**src/rtl/wb_port_arbiter.sv**
```systemverilog
// Two-requester register-file writeback arbiter.
// Requester A (pipeline writeback) has fixed priority. Requester B (a multi-cycle
// unit) is forced through after STARVE_LIMIT consecutive blocked cycles. The
// granted write is registered one cycle later. Writes to index 15 are accepted
// but never enabled, and they are counted in a saturating drop counter.
module wb_port_arbiter #(
    parameter int unsigned STARVE_LIMIT = 3
) (
    input  logic        clk,
    input  logic        rst,
    input  logic        a_valid,
    input  logic [3:0]  a_dest,
    input  logic [31:0] a_data,
    output logic        a_ready,
    input  logic        b_valid,
    input  logic [3:0]  b_dest,
    input  logic [31:0] b_data,
    output logic        b_ready,
    output logic        writeBackEn,
    output logic [3:0]  Dest_wb,
    output logic [31:0] Result_wb,
    output logic [7:0]  drop_count
);

    typedef enum logic {
        NORMAL  = 1'b0,
        FORCE_B = 1'b1
    } state_t;

    localparam logic [3:0] STARVE_LAST = 4'(STARVE_LIMIT - 1);
    localparam logic [3:0] NULL_DEST   = 4'hF;

    state_t      state;
    state_t      state_next;
    logic [3:0]  starve_cnt;
    logic [3:0]  starve_next;

    logic        a_xfer;
    logic        b_xfer;
    logic        xfer;
    logic [3:0]  grant_dest;
    logic [31:0] grant_data;

    // State register and starve counter.
    always_ff @(posedge clk) begin
        if (rst) begin
            state      <= NORMAL;
            starve_cnt <= '0;
        end else begin
            state      <= state_next;
            starve_cnt <= starve_next;
        end
    end

    // Next-state logic: count cycles in which B is blocked by A.
    always_comb begin
        state_next  = state;
        starve_next = '0;
        case (state)
            NORMAL: begin
                if (a_valid && b_valid) begin
                    if (starve_cnt == STARVE_LAST) begin
                        state_next  = FORCE_B;
                        starve_next = '0;
                    end else begin
                        starve_next = starve_cnt + 4'd1;
                    end
                end
            end
            FORCE_B: begin
                state_next  = NORMAL;
                starve_next = '0;
            end
            default: begin
                state_next  = NORMAL;
                starve_next = '0;
            end
        endcase
    end

    // Ready outputs: depend on state and a_valid only; both held low in reset.
    always_comb begin
        a_ready = 1'b0;
        b_ready = 1'b0;
        if (!rst) begin
            case (state)
                NORMAL: begin
                    a_ready = 1'b1;
                    b_ready = !a_valid;
                end
                FORCE_B: begin
                    a_ready = 1'b0;
                    b_ready = 1'b1;
                end
                default: begin
                    a_ready = 1'b0;
                    b_ready = 1'b0;
                end
            endcase
        end
    end

    // Grant mux: at most one of a_xfer / b_xfer can be set in a cycle.
    always_comb begin
        a_xfer     = a_valid && a_ready;
        b_xfer     = b_valid && b_ready && !a_xfer;
        xfer       = a_xfer || b_xfer;
        grant_dest = a_xfer ? a_dest : b_dest;
        grant_data = a_xfer ? a_data : b_data;
    end

    // Registered writeback port and drop counter.
    always_ff @(posedge clk) begin
        if (rst) begin
            writeBackEn <= 1'b0;
            Dest_wb     <= '0;
            Result_wb   <= '0;
            drop_count  <= '0;
        end else begin
            writeBackEn <= xfer && (grant_dest != NULL_DEST);
            if (xfer) begin
                Dest_wb   <= grant_dest;
                Result_wb <= grant_data;
                if ((grant_dest == NULL_DEST) && (drop_count != 8'hFF)) begin
                    drop_count <= drop_count + 8'd1;
                end
            end
        end
    end

endmodule

```
**config.mk**
```make
export PLATFORM = asap7
export DESIGN_NAME = wb_port_arbiter
export DESIGN_NICKNAME = d
export VERILOG_FILES = /design/src/rtl/wb_port_arbiter.sv
export SDC_FILE = /design/constraint.sdc
export NUM_CORES = 1
export LEC_CHECK = 0
export BUFFER_PORTS_ARGS = -buffer_cell BUFx4_ASAP7_75t_R
export CELL_PAD_IN_SITES_DETAIL_PLACEMENT = 1
export CELL_PAD_IN_SITES_GLOBAL_PLACEMENT = 1
export CORE_AREA = 1 1 12.8 13
export CORNER = WC
export CTS_CLUSTER_DIAMETER = 50
export DETAILED_ROUTE_END_ITERATION = 8
export DIE_AREA = 0 0 13.8 14
export GPL_ROUTABILITY_DRIVEN = 0
export PLACE_DENSITY_LB_ADDON = 0.1
export SLEW_MARGIN = 20
export SYNTH_ARGS = -nofsm -noshare
export SYNTH_HDL_FRONTEND = slang
export SYNTH_SLANG_ARGS = --single-unit
```
**constraint.sdc**
```tcl
# times in ps, capacitances in fF
create_clock -name clk -period 830 [get_ports clk]
set_input_delay 166 -clock clk [delete_from_list [all_inputs] [get_ports clk]]
set_output_delay 166 -clock clk [all_outputs]
set_load 5 [all_outputs]
```
==> impl_metrics.py, run 1 <==
metrics = {
    "outcome": {
        "status": "complete, no violations",
    },
    "global_routing": {
        "grt_pass1_vias": 3343,
        "grt.overflow.total": 0,
        "grt_max_degree": 46,
        "grt_use_total_pct": 6.55,
        "grt_first_pass_wirelength_mm": 1.60,
    },
    "critical_path": {
        "r2r_slack_ps": 358,
        "critPathLaunchType": "primary input",
        "critPathMaxFanout": 45,
        "reg2reg_from": "state",
        "arrival_ps": 388,
        "cp_data_required_time_ps": 664,
        "worstSetupStartpoint": "rst",
        "crit_type": "primary input to output pin",
        "endpoint_kind": "output pin",
    },
    "clocking": {
        "path_clk_slew_ps": 41,
        "clk_latency_ps": 85,
        "cts_resized": 0,
        "cts_root_buffer": "BUFx4",
        "htreeDepth": 2,
        "cts_made_buffers": 5,
        "cts_buffer_depth": 2,
        "cts_hold_buf": 0,
        "cts_setup_buffers": 0,
        "cts.sink_count": 50,
        "cts_tree": "done",
    },
    "power": {
        "swShare_pct": 27.2,
        "ir_drop_v": 0.000729,
        "leakage_uw": 0.692,
        "internal-power_uw": 95.8,
        "p_switching_uw": 36.0,
        "combPwrFrac_pct": 29.5,
        "pwr-share-clk_pct": 24.7,
        "p_per_area_mw_per_mm2": 2540,
        "p_seq_share_pct": 45.8,
    },
    "yosys": {
        "synth_top_area_share_pct": 35.9,
        "synth.area.top_cells": "DFFHQNx1 (36%), OA211x2 (11%), BUFx2 (10%), AND3x1 (9.5%), AO21x1 (8.0%)",
        "syn_inst": 359,
        "yosysUniqueCellTypes": 21,
        "syn_area_per_cell_um2": 0.113,
        "ys_ff_latch": 50,
        "synth_nets": 435,
        "yosysTopAreaCell": "DFFHQNx1",
        "ys_seq_area_share_pct": 35.9,
        "yosys_warnings": 1,
        "synth_area_um2": 40.6,
    },
    "worst_hold_path": {
        "hold_path.class": "flop to flop",
        "hp-start": "drop_count[7]",
    },
    "floorplan": {
        "io_pins": 123,
        "start_util_pct": 29.0,
        "die_w_um": 13.8,
        "die_y_um": 14,
        "fp.dieArea_um2": 193,
        "rows": 44,
        "core-area_um2": 140,
    },
    "cells_and_area": {
        "diodes": 0,
        "seq_area_um2": 14.6,
        "fill_cells": 888,
        "final_common_cell": "BUFx4",
        "layout.nets": 506,
        "final_area_um2": 52.1,
        "multi_input_area_um2": 19.2,
        "layout-drive-gt1-share_pct": 51.5,
        "area_delta_synth_final_pct": 28.4,
        "mostFrequentLayoutCells": "BUFx4 (127), DFFHQNx1 (50), INVx1 (47)",
    },
    "placement": {
        "place.detailed.hpwl_um": 740,
        "port_buffers": 122,
        "dpl_cell_area_um2": 51.2,
    },
    "timing": {
        "hold_ws_ps": 87.6,
        "finalSetupTns_ps": 0,
        "period_share_pct": 66.8,
        "rsz0062_at_grt": "false",
        "worst_slew_pin_slew_ps": 233,
        "setup_violations": 0,
        "max_freq_ghz": 1.80,
        "finalCriticalPeriod_ps": 554,
        "slew_viol_final": 0,
        "finalClockSkew_ps": 4.38,
        "hold_viol": 0,
        "slew_headroom_pct": 27.1,
    },
    "routing": {
        "routed_wl_mm": 1.03,
        "drtPass1Iterations": 3,
        "vias_per_cell": 6.14,
        "dr.first_iter.drc_count": 53,
        "wl_per_cell_um": 1.98,
        "ant_nets": 0,
        "vias": 3186,
        "drc": 0,
    },
    "run": {
        "maxCapViolations": 0,
    },
}
## power groups by stage
stage	registers, uW	clock network [uW]	logic [uW]
final	60.7	32.7	39.1
after global routing	60.8	35.8	40.9
after CTS	60.7	34.1	39.6
after detailed placement	63.0	0	39.5
after global placement	62.9	0	39.4
after floorplan	62.8	0	27.5
## final cells by class
cell class / count / share of cell area [%]
sequential: 50 / 28.0
tap: 88 / 4.92
inverter: 48 / 4.08
clock buffer: 8 / 1.73
multi-input combinational: 199 / 36.8
timing repair buffer: 126 / 24.4
## path summary, 6_finish.rpt
| kind | to | cells past startpoint |
|---|---|---|
| setup / recovery | a_ready | 4 |
| hold / removal | drop_count[7] | 1 |
| setup reg to reg | drop_count[1] | 5 |
| hold reg to reg | drop_count[7] | 1 |
## flip-flops by register name (all words and copies together) (netlist names)
name         cells
starve_cnt       4
drop_count       8
writeBackEn      1
Dest_wb          4
state            1
Result_wb       32
## metal layers
| metal | wire, um | track usage (%) | share of wire, % |
|---|---|---|---|
| M6 | 0 | 0 | 0 |
| M2 | 422 | 14.3 | 41 |
| M7 | 0 | 0 | 0 |
| M5 | 73 | 3.25 | 7.1 |
| M4 | 87 | 2.64 | 8.5 |
| M3 | 443 | 12.0 | 43 |
## cells in the mapped netlist
library cell and instances:
BUFx2 56, DFFHQNx1 50, INVx1 48, AND3x1 44, AO21x1 37, OA211x2 37
OR2x2 37, OAI21x1 9, OR3x1 8, AND2x2 6, AOI21x1 4, BUFx3 4
OR4x1 4, AND4x1 3, AND3x2 2, BUFx6f 2, NAND2x1 2, NOR2x1 2
XOR2x2 2, OA21x2 1, OR2x4 1
## stage by stage
| stage | power, uW | util (%) | instances | worst slack (ps) |
|---|---|---|---|---|
| 2_1_floorplan | 90.3 | - | 359 | 283 |
| 3_3_place_gp | 102 | 36.6 | 511 | 223 |
| 3_5_place_dp | 102 | 36.6 | 511 | 222 |
| 4_1_cts | 134 | 37.3 | 519 | 272 |
| 5_1_grt | 138 | 37.3 | 519 | 266 |
| 6_report | 132 | 37.3 | 519 | 276 |
## cell families after synthesis
logic type,synth area share (%)
AND/OR/NAND/NOR,23.9
buffers and inverters,16.8
XOR/XNOR,0.790
flip-flops,35.9
AO/OA/AOI/OAI,22.6
## critical path: stages
cell and delay (ps):
BUFx4 45, INVx3 71, AND2x2 58, BUFx4 43
No activity file was read; power rests on OpenSTA's default activity.
==> run 2: changes to the inputs <==
- clock period: 830 -> 530 ps (I/O delays scaled with it)
==> run 2 against run 1 <==
Critical path depth is 1 higher. Flip-flop and latch count stayed put. Via count is 1.4% higher. Largest cell class unchanged.
==> impl_metrics.py, run 2 (synthesized netlist as in run 1, its figures left out) <==
metrics = {
    "timing": {
        "slew_viol_final": 0,
        "finalClockSkew_ps": 6.06,
        "max_freq_ghz": 2.39,
        "finalCriticalPeriod_ps": 418,
        "finalSetupTns_ps": 0,
        "hold_viol": 0,
        "slew_headroom_pct": 36.8,
        "period_share_pct": 78.8,
        "worst_slew_pin_slew_ps": 202,
        "rsz0062_at_grt": "false",
        "setup_violations": 0,
    },
    "cells_and_area": {
        "final_core_util_pct": 37.9,
        "area_delta_synth_final_pct": 30.4,
        "final_common_cell": "BUFx4",
        "final_area_um2": 52.9,
        "largestRegisters": "Result_wb (32), drop_count (8)",
        "largest_reg_flops": 32,
        "top_register": "Result_wb",
        "diodes": 0,
        "layout-drive-gt1-share_pct": 52.1,
        "mostFrequentLayoutCells": "BUFx4 (127), DFFHQNx1 (50), INVx1 (47)",
        "layout.nets": 511,
        "fill_cells": 885,
    },
    "routing": {
        "m3_length_um": 449,
        "m2_length_um": 450,
        "drtPass1Iterations": 2,
        "ant_nets": 0,
        "vias": 3232,
        "routed_wl_mm": 1.04,
        "dr.first_iter.drc_count": 87,
        "vias_per_cell": 6.17,
        "drc": 0,
        "routed-wl-m4_um": 81,
        "wl_per_cell_um": 1.98,
    },
    "clocking": {
        "htreeDepth": 2,
        "cts_buffer_depth": 2,
        "cts_hold_buf": 0,
        "cts_made_buffers": 5,
        "cts_root_buffer": "BUFx4",
        "cts_setup_buffers": 0,
        "path_clk_slew_ps": 45,
        "cts_tree": "done",
        "clk_latency_ps": 87,
        "cts.sink_count": 50,
        "cts_resized": 0,
    },
    "critical_path": {
        "crit_type": "flop to flop",
        "critPathLaunchType": "flop",
        "critPathMaxFanout": 23,
        "cp_data_required_time_ps": 597,
        "arrival_ps": 485,
        "endpoint_kind": "flop",
        "crit_slowest_cell": "DFFHQNx1",
        "path_cells": "AND2x2 > NAND2x1 > BUFx2 > AO21x1 > OA211x2",
        "cp_slowest_stage_delay_ps": 104,
    },
    "global_routing": {
        "grt_max_degree": 48,
        "grt_use_total_pct": 6.67,
        "grt_first_pass_wirelength_mm": 1.63,
        "grt_pass1_vias": 3352,
        "grt.overflow.total": 0,
    },
    "floorplan": {
        "io_pins": 123,
        "core-area_um2": 140,
        "fp.dieArea_um2": 193,
        "start_util_pct": 29.0,
        "rows": 44,
        "die_y_um": 14,
        "die_w_um": 13.8,
    },
    "placement": {
        "dpl_cell_area_um2": 51.7,
        "place.detailed.hpwl_um": 760,
        "port_buffers": 122,
    },
    "run": {
        "maxCapViolations": 0,
    },
    "power": {
        "ir_drop_v": 0.00121,
        "design_power_total_uw": 223,
        "p_per_area_mw_per_mm2": 4210,
        "leakage_uw": 0.709,
    },
    "worst_hold_path": {
        "hold_path.class": "primary input to flop",
    },
    "outcome": {
        "status": "complete, no violations",
    },
}
## run 2: metrics by stage
step	cells	setup WS, ps	hold slack [ps]
2_1_floorplan	359	103	81.1
3_3_place_gp	516	76.8	85.6
3_5_place_dp	516	71.2	86.0
4_1_cts	524	109	40.2
5_1_grt	524	94.5	36.9
6_report	524	112	43.0
## run 2: path summary, 6_finish.rpt
| kind | start | endpoint | slack (ps) | cells past startpoint |
|---|---|---|---|---|
| setup / recovery | state | Result_wb[23] | 112 | 5 |
| hold / removal | rst | drop_count[2] | 43 | 2 |
| setup reg to reg | state | Result_wb[23] | 112 | 5 |
| hold reg to reg | drop_count[7] | drop_count[7] | 86 | 1 |
## run 2: layout make-up
cell class                 count  area [um2]  share of cell area [%]
sequential                    50        14.6                    27.5
inverter                      48        2.13                    4.02
tap                           88        2.57                    4.85
multi-input combinational    199        19.2                    36.3
clock buffer                   8        1.27                    2.40
timing repair buffer         131        13.2                    24.9
## run 2: power breakdown
part           total (uW)  switching, uW  internal (uW)
Combinational        61.3           27.4           33.4
Sequential           94.8           1.50           93.2
Clock                66.6           29.5           37.0
Total                 223           58.4            164
## run 2: routing by layer
metal  global-route usage (%)  vias to the layer above  share of wire (%)
M1                          -                     1311                  -
M2                       14.9                     1672                 43
M3                       12.5                      177                 43
M4                       2.95                       72                7.8
M5                       2.37                        0                5.6
M6                          0                        0                  0
M7                          0                        -                  0
## run 2: critical path, delay by kind of cell, from the launching register on
kind	cells	cell delay, ps
buf+inv	1	87
flops	1	104
simple gates	2	110
compound gates	2	91
==> run 3: changes to the inputs <==
- clock period: 530 -> 430 ps (I/O delays scaled with it)
==> run 3 against run 2 <==
Clock skew down 1.8 ps. Final cell count is 1.1% higher. Utilization hardly changed. Sequential power up 23%. Global-route usage rose by 0.14 points. Flip-flop and latch count unchanged. Largest cell class unchanged. Highest routed layer unchanged.
==> impl_metrics.py, run 3 (synthesized netlist as in run 1, its figures left out) <==
metrics = {
    "cells_and_area": {
        "layout-drive-gt1-share_pct": 52.7,
        "fill_cells": 885,
        "multi_input_area_um2": 19.2,
        "layout.nets": 518,
        "final_common_cell": "BUFx4",
        "largest_reg_flops": 32,
        "mostFrequentLayoutCells": "BUFx4 (127), DFFHQNx1 (50), INVx1 (47)",
        "area_delta_synth_final_pct": 30.3,
        "diodes": 0,
        "largestRegisters": "Result_wb (32), drop_count (8)",
        "final_core_util_pct": 37.8,
        "final_area_um2": 52.9,
        "seq_area_um2": 14.6,
        "top_register": "Result_wb",
    },
    "floorplan": {
        "fp.dieArea_um2": 193,
        "io_pins": 123,
        "rows": 44,
        "die_y_um": 14,
        "die_w_um": 13.8,
        "core-area_um2": 140,
        "start_util_pct": 29.0,
    },
    "timing": {
        "slew_headroom_pct": 49.5,
        "slew_viol_final": 0,
        "max_freq_ghz": 2.56,
        "worst_slew_pin_slew_ps": 162,
        "hold_ws_ps": 25.5,
        "setup_violations": 0,
        "finalClockSkew_ps": 4.29,
        "period_share_pct": 90.9,
        "hold_viol": 0,
        "rsz0062_at_grt": "false",
        "finalSetupTns_ps": 0,
        "finalCriticalPeriod_ps": 391,
    },
    "run": {
        "maxCapViolations": 0,
    },
    "clocking": {
        "cts_hold_buf": 0,
        "cts_made_buffers": 5,
        "cts_resized": 0,
        "path_clk_slew_ps": 40,
        "cts_tree": "done",
        "cts.sink_count": 50,
        "cts_root_buffer": "BUFx4",
        "cts_setup_buffers": 0,
        "clk_latency_ps": 85,
        "htreeDepth": 2,
        "cts_buffer_depth": 2,
    },
    "worst_hold_path": {
        "hold_path.class": "primary input to flop",
    },
    "critical_path": {
        "critPathLaunchType": "flop",
        "critPathMaxFanout": 4,
        "cp_data_required_time_ps": 495,
        "r2r_slack_ps": 39,
        "arrival_ps": 455,
        "endpoint_kind": "flop",
        "crit_type": "flop to flop",
    },
    "routing": {
        "m3_length_um": 464,
        "wl_per_cell_um": 2.02,
        "routed_wl_mm": 1.07,
        "ant_nets": 0,
        "m2_length_um": 467,
        "drtPass1Iterations": 2,
        "dr.first_iter.drc_count": 37,
        "vias_per_cell": 6.22,
        "vias": 3295,
        "routed-wl-m4_um": 66,
        "highest_layer": "M5",
        "drc": 0,
    },
    "global_routing": {
        "grt_pass1_vias": 3354,
        "grt.overflow.total": 0,
        "grt_first_pass_wirelength_mm": 1.65,
        "grt_use_total_pct": 6.82,
        "grt_max_degree": 40,
    },
    "power": {
        "p_per_area_mw_per_mm2": 4650,
        "leakage_uw": 0.706,
        "ir_drop_v": 0.00125,
    },
    "outcome": {
        "status": "complete, no violations",
    },
    "placement": {
        "port_buffers": 122,
        "dpl_cell_area_um2": 52.2,
        "place.detailed.hpwl_um": 799,
    },
}
-- run 3: cell types whose count changed in the layout (fill, tap and decap cells not counted), sizes merged --
cell | previous run | this run
BUF | 139 | 145
-- run 3: stage by stage --
stage	cells	total power [uW]	worst slack [ps]
after floorplan	359	174	32.8
after global placement	523	198	35.1
after detailed placement	523	198	34.6
after CTS	530	249	37.9
after global routing	530	255	25.6
final	530	246	39.2
-- run 3: worst max-delay path, stage by stage (launching register included) --
cell and delay, ps:
DFFHQNx1 93, OR4x1 78, OR2x2 50, OR4x1 75, OR3x1 55, AOI21x1 19
-- run 3: final timing paths --
| check | from | end | cells past startpoint |
|---|---|---|---|
| setup / recovery | drop_count[2] | drop_count[7] | 5 |
| hold / removal | rst | drop_count[2] | 2 |
| setup reg to reg | drop_count[2] | drop_count[7] | 5 |
| hold reg to reg | drop_count[7] | drop_count[7] | 1 |
-- run 3: layout make-up --
cell class	count	share of cell area [%]
well taps	88	4.85
clock buffers	7	1.24
multi-input cells	199	36.3
repair buffers	138	26.0
flip-flops and latches	50	27.6
inverters	48	4.03
-- run 3: per-layer routing --
metal	vias to the layer above	GRT usage, %
M1	1324	-
M2	1711	15.5
M3	186	12.4
M4	74	2.03
M5	0	3.51
M6	0	0
M7	-	0
-- run 3: report_power, final --
part / switching (uW) / total (uW) / internal (uW)
logic: 34.0 / 76.0 / 41.4
clock network: 33.0 / 53.1 / 20.1
registers: 1.85 / 117 / 115
